==> config.mk <==
export PLATFORM = asap7
export DESIGN_NAME = input_conditioner
export DESIGN_NICKNAME = d
export VERILOG_FILES = /design/src/rtl/input_conditioner.sv
export SDC_FILE = /design/constraint.sdc
export NUM_CORES = 1
export LEC_CHECK = 0
export BUFFER_PORTS_ARGS = -buffer_cell BUFx2_ASAP7_75t_R
export CAP_MARGIN = 20
export CORE_ASPECT_RATIO = 1.4
export CORE_MARGIN = 1.5
export CORE_UTILIZATION = 47
export CORNER = TC
export CTS_CLUSTER_SIZE = 20
export DETAILED_ROUTE_END_ITERATION = 10
export PLACE_DENSITY = 0.68
export SLEW_MARGIN = 20
export SYNTH_ARGS = -nofsm -noshare
export SYNTH_HDL_FRONTEND = slang
export SYNTH_SLANG_ARGS = --single-unit
==> constraint.sdc <==
# times in ps, capacitances in fF
create_clock -name clk -period 1123 [get_ports clk]
set_input_delay 168.45 -clock clk [delete_from_list [all_inputs] [get_ports clk]]
set_output_delay 168.45 -clock clk [all_outputs]
set_load 2 [all_outputs]
==> src/rtl/input_conditioner.sv <==
// input_conditioner: debounces five raw buttons into levels, press pulses and pause chords; defining PONG_INPUT_AUTOREPEAT_EN adds auto-repeat on bits 0-3
module input_conditioner #(
    parameter int DEBOUNCE_CYCLES = 120000,
    parameter int REPEAT_DELAY    = 3600000,
    parameter int REPEAT_PERIOD   = 1200000
) (
    input  logic       clk,
    input  logic       reset,
    input  logic [4:0] btn_raw,
    output logic [4:0] btn_level,
    output logic [4:0] btn_press,
    output logic       pause_up,
    output logic       pause_down,
    output logic [1:0] chord_press
);
    localparam logic [20:0] DB_LAST = 21'(DEBOUNCE_CYCLES - 1);

    logic [4:0] meta, synced, rise, rep;
    logic [1:0] chord_prev;

    if (DEBOUNCE_CYCLES < 1 || DEBOUNCE_CYCLES > 1048575 || REPEAT_DELAY < 1 || REPEAT_PERIOD < 1) begin : g_bad_params
        $error("input_conditioner: parameter out of range");
    end

    // two-flop synchronizer for the asynchronous pins
    always_ff @(posedge clk or posedge reset) begin
        if (reset) begin
            meta   <= '0;
            synced <= '0;
        end else begin
            meta   <= btn_raw;
            synced <= meta;
        end
    end

    genvar i;
    for (i = 0; i < 5; i++) begin : g_btn
        logic [20:0] cnt;
        logic        stable, flip, press;
        assign flip          = (synced[i] != stable) && (cnt == DB_LAST);
        assign rise[i]       = flip & synced[i];
        assign btn_level[i]  = stable;
        assign btn_press[i]  = press;

        // count while the synced pin disagrees with the level; adopt it once the count completes
        always_ff @(posedge clk or posedge reset) begin
            if (reset) begin
                cnt    <= '0;
                stable <= 1'b0;
            end else if (synced[i] == stable) begin
                cnt <= '0;
            end else if (flip) begin
                cnt    <= '0;
                stable <= synced[i];
            end else begin
                cnt <= cnt + 21'd1;
            end
        end

        // press pulse on the debounced rise, plus any auto-repeat pulse
        always_ff @(posedge clk or posedge reset) begin
            if (reset) press <= 1'b0;
            else       press <= rise[i] | rep[i];
        end

`ifdef PONG_INPUT_AUTOREPEAT_EN
        if (i < 4) begin : g_rep
            logic [31:0] rcnt;
            logic        period, stay;
            assign stay   = stable & ~flip;
            assign rep[i] = stay && (rcnt == (period ? 32'(REPEAT_PERIOD - 1) : 32'(REPEAT_DELAY - 1)));

            // repeat timer runs only while the level stays high; first interval is the delay, then the period
            always_ff @(posedge clk or posedge reset) begin
                if (reset) begin
                    rcnt   <= '0;
                    period <= 1'b0;
                end else if (!stay) begin
                    rcnt   <= '0;
                    period <= 1'b0;
                end else if (rep[i]) begin
                    rcnt   <= '0;
                    period <= 1'b1;
                end else begin
                    rcnt <= rcnt + 32'd1;
                end
            end
        end else begin : g_norep
            assign rep[i] = 1'b0;
        end
`else
        assign rep[i] = 1'b0;
`endif
    end

    assign pause_up    = btn_level[0] & btn_level[2];
    assign pause_down  = btn_level[1] & btn_level[3];
    assign chord_press = {pause_down, pause_up} & ~chord_prev;

    // previous chord level for rising-edge detection
    always_ff @(posedge clk or posedge reset) begin
        if (reset) chord_prev <= '0;
        else       chord_prev <= {pause_down, pause_up};
    end
endmodule

# Word level (Yosys, flattened, before mapping)
# Cells that the tools add are included.
dict set report word_totals {
  out_inout_bits 14
  ff_bits 127
  in_bits 7
  elab_cells 72
}
dict set report op_classes {
  add_sub_neg 5
  mux 10
  eq_ne 15
  n_reduce_logical 10
  n_bitwise 14
}
# cell n
set op_table {}
lappend op_table {{$mux W21} 10}
lappend op_table {{$add A21 B1 Y21 const B} 5}
lappend op_table {{$eq A21 B17 Y1 const B} 5}
lappend op_table {{$reduce_and A2 Y1} 5}
lappend op_table {{$and A1 B1 Y1} 7}
lappend op_table {{$eq A1 B1 Y1} 5}
lappend op_table {{$logic_and A1 B1 Y1} 5}
lappend op_table {{$ne A1 B1 Y1} 5}
lappend op_table {{$not A1 Y1} 5}
lappend op_table {{$and A2 B2 Y2} 1}
lappend op_table {{$not A2 Y2} 1}

# Longest topological paths before layout
# Gate-level depths: netlist of run 1.
dict set report logic_depth {
  depth_word 4
  depth_mapped 7
}

# Worst setup path before layout of run 1
# Ideal clock, no wire load.
dict set report synth_timing {
  path_kind {reg-to-reg}
  start {reg g_btn[3].cnt[0]}
  end {reg g_btn[3].cnt[15]}
  t_arrival_ps 296.3
  period_less_slack_ps 314.8
  path_stages_with_launch 8
  path_buffers 2
  slack_ps 808.2
  path_cell_list {DFFASRHQNx1 -> OR5x1 -> BUFx3 -> OR3x1 -> BUFx3 -> OR4x1 -> XOR2x2 -> AND2x4}
}
dict set report synth_between {
  elab_chain_cells 4
}
# element line_no
set synth_lines {}
lappend synth_lines {{start: declaration} 38} ;# logic [20:0] cnt;
lappend synth_lines {{start signal: assignment} 56} ;# cnt <= cnt + 21'd1;
lappend synth_lines {{parallel branches: the longest is 2 deep, another holds $add A21 B1 Y21} --}
lappend synth_lines {{$mux W21 (*)} 52} ;# end else if (flip) begin
lappend synth_lines {{$mux W21 (*)} 50} ;# end else if (synced[i] == stable) begin
# Mark *: on every way between the ends.
# A chain may end at the register's enable or synchronous reset.

# Worst setup path in the final report of run 1
dict set report layout_timing {
  start {reg g_btn[0].stable}
  end {out chord_press[0]}
}
dict set report layout_between {
  elab_chain_cells 2
}
# element line_no
set layout_lines {}
lappend layout_lines {{start: declaration} 39} ;# logic stable, flip, press;
lappend layout_lines {{start signal: assignment} 54} ;# stable <= synced[i];
lappend layout_lines {{$and A1 B1 Y1} 96} ;# assign pause_up = btn_level[0] & btn_level[2];
lappend layout_lines {{$and A2 B2 Y2} 98} ;# assign chord_press = {pause_down, pause_up} & ~chord_prev;
lappend layout_lines {{end: declaration} 14} ;# output logic [1:0] chord_press
# Every way passes these cells.

==> results of run 1 <==
## routing by layer
layer,wire [µm],up-vias
M1,-,2133
M2,518,3221
M3,807,202
M4,92,23
M5,23,0
M6,0,0
M7,0,-
## cells by family (layout without fill, tap and decap cells)
family,Yosys count,count (layout),synth area share
buffers and inverters,68,96,0.04368
AO/OA/AOI/OAI,39,39,0.04985
flip-flops,127,127,0.5361
XOR/XNOR,27,27,0.04822
other,1,127,0.0004871
AND/OR/NAND/NOR,312,312,0.3216
## synthesized netlist by cell type (15+ instances only)
library cell / n / area [µm²]
AND2x2: 29 / 2.537
AND3x1: 64 / 5.599
BUFx2: 19 / 1.385
DFFASRHQNx1: 127 / 48.14
INVx1: 42 / 1.837
NAND2x1: 64 / 5.599
OAI21x1: 25 / 2.916
OR2x2: 24 / 2.100
OR3x1: 40 / 3.499
OR4x1: 27 / 2.756
OR5x1: 15 / 1.750
XOR2x2: 23 / 3.689
## stage by stage
| stage | utilization | cells | hold WS (ps) | power, mW |
|---|---|---|---|---|
| after CTS | 0.5485 | 848 | 45.27 | 0.2360 |
| after global routing | 0.5485 | 848 | 47.34 | 0.2416 |
| after floorplan | - | 700 | 46.63 | 0.09376 |
| after global placement | 0.5208 | 816 | 47.90 | 0.09517 |
| final | 0.5485 | 848 | 45.71 | 0.2342 |
| after detailed placement | 0.5208 | 816 | 47.57 | 0.09540 |
## final cells by class
class	instances	area (µm²)
repair buffers	21	1.545
well taps	120	3.499
fillers	928	85.31
inverters	43	1.983
clock inverters	10	0.9040
flip-flops and latches	127	48.14
clock buffers	22	4.330
multi-input cells	378	37.69
tie cells	127	5.555
## cell usage in the layout, fill, tap and decap left out, types with 19 or more instances in the layout
| master | count |
|---|---|
| NAND2x1 | 64 |
| OR4x1 | 27 |
| AND3x1 | 64 |
| TIEHIx1 | 127 |
| OR3x1 | 40 |
| DFFASRHQNx1 | 127 |
| BUFx10 | 19 |
| BUFx2 | 20 |
| OR2x2 | 24 |
| AND2x2 | 29 |
| XOR2x2 | 23 |
| INVx1 | 41 |
| OAI21x1 | 25 |
## power by group through the flow
| stage | sequential [mW] | clock [mW] | combinational, mW |
|---|---|---|---|
| 3_3_place_gp | 0.0829 | 0 | 0.0123 |
| 3_5_place_dp | 0.0830 | 0 | 0.0124 |
| 2_1_floorplan | 0.0828 | 0 | 0.0110 |
| 6_report | 0.0812 | 0.141 | 0.0125 |
| 4_1_cts | 0.0812 | 0.142 | 0.0125 |
| 5_1_grt | 0.0812 | 0.147 | 0.0136 |
## sequential cells by signal, summed over array words and instances (netlist names)
name          count
g_btn.cnt       105
g_btn.press       5
g_btn.stable      5
meta              5
synced            5
chord_prev        2
## path summary, 6_finish.rpt
check / start / endpoint / cells after the start
max in group asynchronous: reset / g_btn[0].cnt[6] / 3
min in group asynchronous: reset / g_btn[4].cnt[0] / 2
setup / recovery: g_btn[0].stable / chord_press[0] / 3
setup reg to reg: g_btn[0].cnt[0] / g_btn[0].cnt[20] / 5
hold reg to reg: meta[1] / synced[1] / 1
hold / removal: meta[1] / synced[1] / 1
## worst register-to-register path: cells and delay by family, from the launching register on
kind	cells	stage delay (ps)
simple gates	4	207
flops	1	77
xor+xnor	1	38
==> impl_results.md, run 1 <==
* RSZ-0062 raised after global routing: no
* Achievable Freq at about 2500 MHz
* FF+latch count, synth at between 100 and 150
* Largest net degree at the start of global routing at 76
* Setup_tns at 0 ps
* I/O Pins at 21
* Reg2reg setup slack at slightly below 800 ps
* Setup Skew at between 5 and 6 ps
* CP endpoint kind: output pin
* CTS tree: done
* Slowest cell on crit path: DFFASRHQNx1
* Global-route track usage on M4 at 0.02164
* Total global routing track utilization at 0.06522
* DRT Pass-1 Iters at 3
* CP startpoint kind: flop
* CTS H-tree depth at 4
* Count of different cell masters after synthesis at 26
* Chip height at a little under 20 µm
* First-pass GRT wire length at between 2 and 2.5 mm
* Worst slew margin at 0.3181
* # Post-CTS Setup Buffers at 0
* Cell Pwr Density at 2260 nW/µm²
* Die W at 14.68 µm
* Cells along the critical path: NOR2x1, AND2x2, BUFx2
* Final Max Slew Viols at 0
* Syn Inst Count at 574
* Post-CTS Resized at 0
* Initial Util at 0.4752
* DP HPWL at a little over 1 mm
* M3 Usage GRT at 0.1473
* Highest cell delay on the worst timing path at roughly 81 ps
* Clk Latency, worst-skew pair at between 80 and 90 ps
* Clk sink count at about 130
* Drt drc at 0
* Final Cycle Share at 0.3595
* Vias in the first global route at around 5.5k
* Clk root buf: BUFx4
* Total core area at 189.0 µm²
* Number of synthesis warnings at 1
* Peak VDD IR at between 0.9 and 1 mV
* Int Pwr at 0.1660 mW
* Hold Buf Count CTS at 0
* Clk buf depth at 2
* Final worst path period need at 403.7 ps
* Clock power share at 0.600
* Antenna-violating nets left at 0
* Synth Flop Type: DFFASRHQNx1
* CTS buffer count at 17
* Nets at approximately 720
* Seq/Total Area, Yosys at 0.5361
* Worst EP arrival at 235 ps
* Max cap viols at 0
* Ant diodes at 0
* Row cnt at 60
* Port bufs at 20
* DR WL/cell at ~1.7 µm
* # setup viols final at 0
* CP required at 955 ps
* Vias post-DR at around 5.6k
* DP Area at roughly 98 µm²
* Net Sw Power at 0.06814 mW
* M2 usage at 0.1301
* Syn_area_per_cell at about 0.16 µm²
* Iter 0 DRT Violations at around 120
* Final wirelength at about 1.4 mm
* LEAKAGE at around 70 nW
* Netlist Area Pre-Place at 89.80 µm²
* CP bufs+invs at 1
* Status: completed
* Tightest Pin Transition at 218.2 ps
* Total gr overflow at 0
* Pre-CTS WS at approximately 750 ps
* Max Fanout on Critical Path at 4
* Gate power share at 0.053
* Global placement routability congestion at 0.5267
* Share of cells above drive strength 1 at 0.2129
* Sw Share at 0.2909
* Critical setup path kind: flop to output pin
* Hold Fails Final Rpt at 0
* GR peak layer: M3
* Via/cell ratio at between 6 and 7
* Cell area after layout at 103.6 µm²
* Hold Crit Class: flop to flop
* DIE AREA at 284.2 µm²
* Synth-to-layout area growth at 15.42%
* Sequential Power Share at 0.347
* PnR worst setup slack at 719.3 ps
* FFs w/ async S/R, synth at 1.000
* CP delay by family, top: flip-flops
* Clk slew on worst S/H paths at around 14 ps
No activity file was read; power rests on OpenSTA's default activity.
==> run 2: changes to the inputs <==
PLACE_DENSITY = 0.71   (was 0.68)
clock period = 350 ps   (was 1123 ps; I/O delays follow)
==> run 2 against run 1 <==
Worst setup slack got worse by 690 ps. Sequential share of layout area decreased by 1.1 points. Register-to-register slack got worse by 750 ps. Flip-flop and latch count unchanged. Sequential power increased to 3.2 times the previous value. Clock skew decreased by 0.54 ps. Wire length increased by 3.5%. Non-clock buffer count increased by 28.
==> impl_results.md, run 2 (synthesis gave the netlist of run 1 again) <==
* Total global routing track utilization at 0.06762
* Via/cell ratio at 6.579
* Total core area at roughly 190 µm²
* Synth-to-layout area growth at 18.17%
* Nets at 750
* Achievable Freq at 3098 MHz
* CTS tree: done
* DIE AREA at ~280 µm²
* Critical path startpoint: g_btn[3].cnt[1]
* Largest net degree at the start of global routing at between 60 and 70
* Chip height at approximately 19 µm
* DP HPWL at between 1 and 1.5 mm
* Gate power share at 0.060
* Antenna-violating nets left at 0
* Final wirelength at ~1.5 mm
* Worst path depth at 5
* Setup Skew at between 5 and 6 ps
* I/O Pins at 21
* CP endpoint kind: flop
* Pre-CTS WS at between 30 and 40 ps
* Clk sink count at 127
* CP delay by family, top: simple AND/OR/NAND/NOR gates
* Total gr overflow at 0
* Clk buf depth at 2
* Int Pwr at between 0.5 and 0.6 mW
* Sw Share at 0.2606
* Most flops, register: g_btn.cnt
* Cell Pwr Density at between 7000 and 8000 nW/µm²
* Vias post-DR at 5750
* LEAKAGE at around 74 nW
* CP bufs+invs at 0
* Final Max Slew Viols at 0
* Worst reg-to-reg path cell count at 5
* # Post-CTS Setup Buffers at 0
* Commonest cells after routing, fill and taps aside: DFFASRHQNx1 (127), TIEHIx1 (127), NAND2x1 (64), AND3x1 (64), INVx1 (41)
* Die W at around 15 µm
* Critical setup path kind: flop to flop
* Ant diodes at 0
* Hold Crit Class: input pin to flop
* Clock power share at 0.601
* Port bufs at 20
* GR peak layer: M3
* Filler cells at roughly 940
* Global placement routability congestion at between 0.5 and 0.6
* Share of cells above drive strength 1 at 0.2401
* First-pass GRT wire length at ~2.5 mm
* Final worst path period need at between 300 and 400 ps
* RSZ-0062 raised after global routing: no
* Clk slew on worst S/H paths at between 10 and 15 ps
* Drt drc at 0
* Largest register FFs at 105
* Worst slew margin at 0.6118
* CTS buffer count at 17
* CP required at 414 ps
* Cells along the critical path: OR5x1, OR3x1, OR4x1, XOR2x2, AND2x4
* Clk root buf: BUFx4
* Slowest cell on crit path: DFFASRHQNx1
* Critical Path Sink: g_btn[3].cnt[15]
* Clk Latency, worst-skew pair at between 80 and 90 ps
* Setup_tns at 0 ps
* Reg2reg start: g_btn[3].cnt[1]
* Peak VDD IR at roughly 2.9 mV
* Worst r2r dst: g_btn[3].cnt[15]
* CP startpoint kind: flop
* Status: completed
* Reg2reg setup slack at between 20 and 30 ps
* Max cap viols at 0
* Max Fanout on Critical Path at 8
* Worst EP arrival at approximately 390 ps
* Sequential Power Share at 0.339
* Vias in the first global route at around 5.6k
* CTS H-tree depth at 4
* Hold Fails Final Rpt at 0
* M3 Usage GRT at 0.1530
* M2 usage at 0.1374
* Tightest Pin Transition at 124.2 ps
* DR WL/cell at around 1.7 µm
* Initial Util at 0.4752
* Final Cycle Share at 0.9221
* Row cnt at 60
* Net Sw Power at about 0.2 mW
* Iter 0 DRT Violations at just over 100
* Final total power at around 0.77 mW
* Global-route track usage on M4 at 0.02108
* PnR worst setup slack at roughly 27 ps
* DRT Pass-1 Iters at 3
* # setup viols final at 0
* Highest cell delay on the worst timing path at 73 ps
-- run 2: changes by cell type in the layout (fill, tap and decap cells not counted), moves of 2 or more --
cell | previous run | this run
BUFx10 | 19 | 21
BUFx2 | 20 | 34
BUFx3 | 1 | 16
BUFx6f | 0 | 2
INVx4 | 5 | 1
INVx5 | 2 | 0
-- run 2: tightest hold or removal path: stages --
cell and delay, ps:
BUFx2 15, BUFx2 17, BUFx2 17
-- run 2: repair_timing --
item,in CTS,in global routing
hold buffers,11,0
endpoints found under the hold margin,37,0
resized for setup,0,0
-- run 2: worst min path at each step --
| stage | to | startpoint | depth (start not counted) | slack, ps |
|---|---|---|---|---|
| after floorplan | meta[0] | btn_raw[0] | 0 | 42 |
| after global placement | synced[2] | meta[2] | 1 | 48 |
| after detailed placement | synced[0] | meta[0] | 1 | 49 |
| after CTS | meta[4] | btn_raw[4] | 3 | 3 |
| after global routing | meta[4] | btn_raw[4] | 3 | 0.4 |
| final | meta[4] | btn_raw[4] | 3 | 5 |
-- run 2: per-layer routing --
layer,vias up,routed length [µm]
M1,2187,-
M2,3281,521
M3,259,842
M4,23,107
M5,0,22
M6,0,0
M7,-,0
-- run 2: power by group through the flow --
stage / clock (mW) / sequential, mW / combinational [mW]
floorplan: 0 / 0.265 / 0.0352
finish: 0.460 / 0.260 / 0.0457
CTS: 0.465 / 0.260 / 0.0454
global route: 0.478 / 0.260 / 0.0490
detailed placement: 0 / 0.265 / 0.0431
global placement: 0 / 0.265 / 0.0426
-- run 2: area by class of cell --
class	count	area, µm²	area share
inverters	43	1.983	0.01869
well taps	120	3.499	0.03298
clock inverters	2	0.1604	0.001511
multi-input cells	378	37.69	0.3552
repair buffers	49	3.951	0.03724
tie cells	127	5.555	0.05235
flip-flops and latches	127	48.14	0.4537
clock buffers	28	5.132	0.04837
-- run 2: metrics by stage --
step           hold WS (ps)  cell area, µm²  instances    util
3_5_place_dp          49.20           100.0        833  0.5293
3_3_place_gp          47.92           100.0        833  0.5293
6_report              4.580           106.1        874  0.5616
4_1_cts               2.693           106.1        874  0.5616
5_1_grt              0.3681           106.1        874  0.5616
2_1_floorplan         42.12           95.32        700       -
==> run 3: changes to the inputs <==
--- a/config.mk
+++ b/config.mk
@@ -14,4 +14,5 @@
 export CTS_CLUSTER_SIZE = 20
 export DETAILED_ROUTE_END_ITERATION = 10
+export HOLD_SLACK_MARGIN = 15.0
 export PLACE_DENSITY = 0.71
 export SLEW_MARGIN = 20
@@ -19,2 +20,3 @@
 export SYNTH_HDL_FRONTEND = slang
 export SYNTH_SLANG_ARGS = --single-unit
+export TNS_END_PERCENT = 50
==> constraint.sdc (replaced) <==
# times in ps, capacitances in fF
create_clock -name clk -period 350 [get_ports clk]
set_input_delay 17.5 -clock clk [delete_from_list [all_inputs] [get_ports clk]]
set_output_delay 17.5 -clock clk [all_outputs]
set_load 2 [all_outputs]
==> run 3 against run 2 <==
Worst hold slack improved by 9.2 ps. Critical path depth did not move. Clock skew rose by 0.87 ps. Cell count rose by 2.6%. Maximum frequency rose by 0.22%. Die area did not move. Largest power group unchanged.
==> impl_results.md, run 3 (synthesis gave the netlist of run 1 again) <==
* Status: completed
* Final worst path period need at ~320 ps
* Clk Latency, worst-skew pair at between 80 and 90 ps
* Total core area at 189.0 µm²
* CP endpoint kind: flop
* Vias post-DR at between 5k and 6k
* # Post-CTS Setup Buffers at 0
* # setup viols final at 0
* First-pass GRT wire length at 2.528 mm
* Critical setup path kind: flop to flop
* Total global routing track utilization at 0.06710
* M2 wire length at roughly 530 µm
* Cell Pwr Density at a little under 7000 nW/µm²
* Hold Crit Class: input pin to async pin
* CTS tree: done
* Antenna-violating nets left at 0
* Row cnt at 60
* Clk root buf: BUFx4
* Tightest Pin Transition at around 85 ps
* Worst slew margin at 0.7353
* Worst EP arrival at between 300 and 400 ps
* Port bufs at 20
* Placed insts at roughly 830
* Sequential cell area at 48.14 µm²
* Share of cells above drive strength 1 at 0.2625
* Via/cell ratio at 6.492
* LEAKAGE at 75.36 nW
* Nets at 771
* Die W at 14.68 µm
* Clk sink count at between 100 and 150
* Final wirelength at 1.503 mm
* Largest register FFs at ~110
* DR WL M4 at around 100 µm
* Drt drc at 0
* WL M3 at approximately 840 µm
* CTS buffer count at 17
* Multi-input gate area at roughly 38 µm²
* Final Cycle Share at 0.9201
* Total gr overflow at 0
* Iter 0 DRT Violations at 136
* DR WL/cell at approximately 1.7 µm
* Finished Core Util at 0.5698
* CTS H-tree depth at 4
* Clk buf depth at 2
* RSZ-0062 raised after global routing: no
* Hold WS at between 10 and 15 ps
* Ant diodes at 0
* Max cap viols at 0
* Hold Fails Final Rpt at 0
* Achievable Freq at ~3100 MHz
* Setup_tns at 0 ps
* Initial Util at 0.4752
* Synth-to-layout area growth at 19.91%
* Max Fanout on Critical Path at 7
* Global placement routability congestion at 0.5294
* Peak VDD IR at approximately 3.0 mV
* Largest net degree at the start of global routing at 54
* DRT Pass-1 Iters at 3
* Filler cells at a little under 1k
* CP required at between 400 and 500 ps
* Final Max Slew Viols at 0
* CP startpoint kind: flop
* Commonest cells after routing, fill and taps aside: DFFASRHQNx1 (127), TIEHIx1 (127), NAND2x1 (64), AND3x1 (64), BUFx2 (54)
* Vias in the first global route at around 5.6k
* Top Metal Used: M5
* I/O Pins at 21
* DIE AREA at 284.2 µm²
* Most flops, register: g_btn.cnt
* Chip height at between 15 and 20 µm
* Setup Skew at 6.155 ps
* Clk slew on worst S/H paths at 15 ps
* DP HPWL at roughly 1.1 mm
* Post-Layout Cell Count at ~900
-- run 3: cell count changes in the layout (fill, tap and decap cells not counted), sizes merged --
cell / before / now
INV: 45 / 51
BUF: 77 / 94
-- run 3: routing by layer --
| metal | up-vias | global-route usage |
|---|---|---|
| M4 | 27 | 0.02192 |
| M3 | 214 | 0.1517 |
| M6 | 0 | 0 |
| M5 | 0 | 0.01678 |
| M2 | 3351 | 0.1348 |
| M7 | - | 0 |
| M1 | 2231 | - |
-- run 3: area by class of cell --
cell class / instances / area share
tie: 127 / 0.05159
tap: 120 / 0.03250
clock buffer: 24 / 0.03913
clock inverter: 8 / 0.006229
inverter: 43 / 0.01842
sequential: 127 / 0.4471
multi-input combinational: 378 / 0.3500
timing repair buffer: 70 / 0.05498
-- run 3: timing repair --
action                                 4_1_cts  5_1_grt
hold buffers                                29        1
resized for setup                            0        0
endpoints found under the hold margin       58        1
-- run 3: power breakdown --
part	switching [mW]	internal (mW)
clock	0.175	0.251
sequential	0.00652	0.253
combinational	0.0316	0.0194
-- run 3: critical path: stages, from the launching register on --
cell	delay [ps]
DFFASRHQNx1	72
OR5x1	71
OR4x1	63
OR3x1	40
XOR2x2	36
AND2x2	19
-- run 3: stage by stage --
step	worst slack, ps	cell area [µm²]	power (mW)
2_1_floorplan	35.23	95.32	0.3006
3_3_place_gp	36.96	100.0	0.3077
3_5_place_dp	33.31	100.0	0.3086
4_1_cts	28.43	107.0	0.7391
5_1_grt	20.75	107.7	0.7611
6_report	27.97	107.7	0.7369
-- run 3: path summary, 6_finish.rpt --
kind,slack [ps],end,from,cells past startpoint
setup / recovery,28,g_btn[4].cnt[16],g_btn[4].cnt[1],5
hold / removal,14,g_btn[4].stable,reset,6
setup reg to reg,28,g_btn[4].cnt[16],g_btn[4].cnt[1],5
hold reg to reg,48,synced[2],meta[2],1
max in group asynchronous,231,g_btn[0].cnt[13],reset,8
min in group clk,21,meta[2],btn_raw[2],6
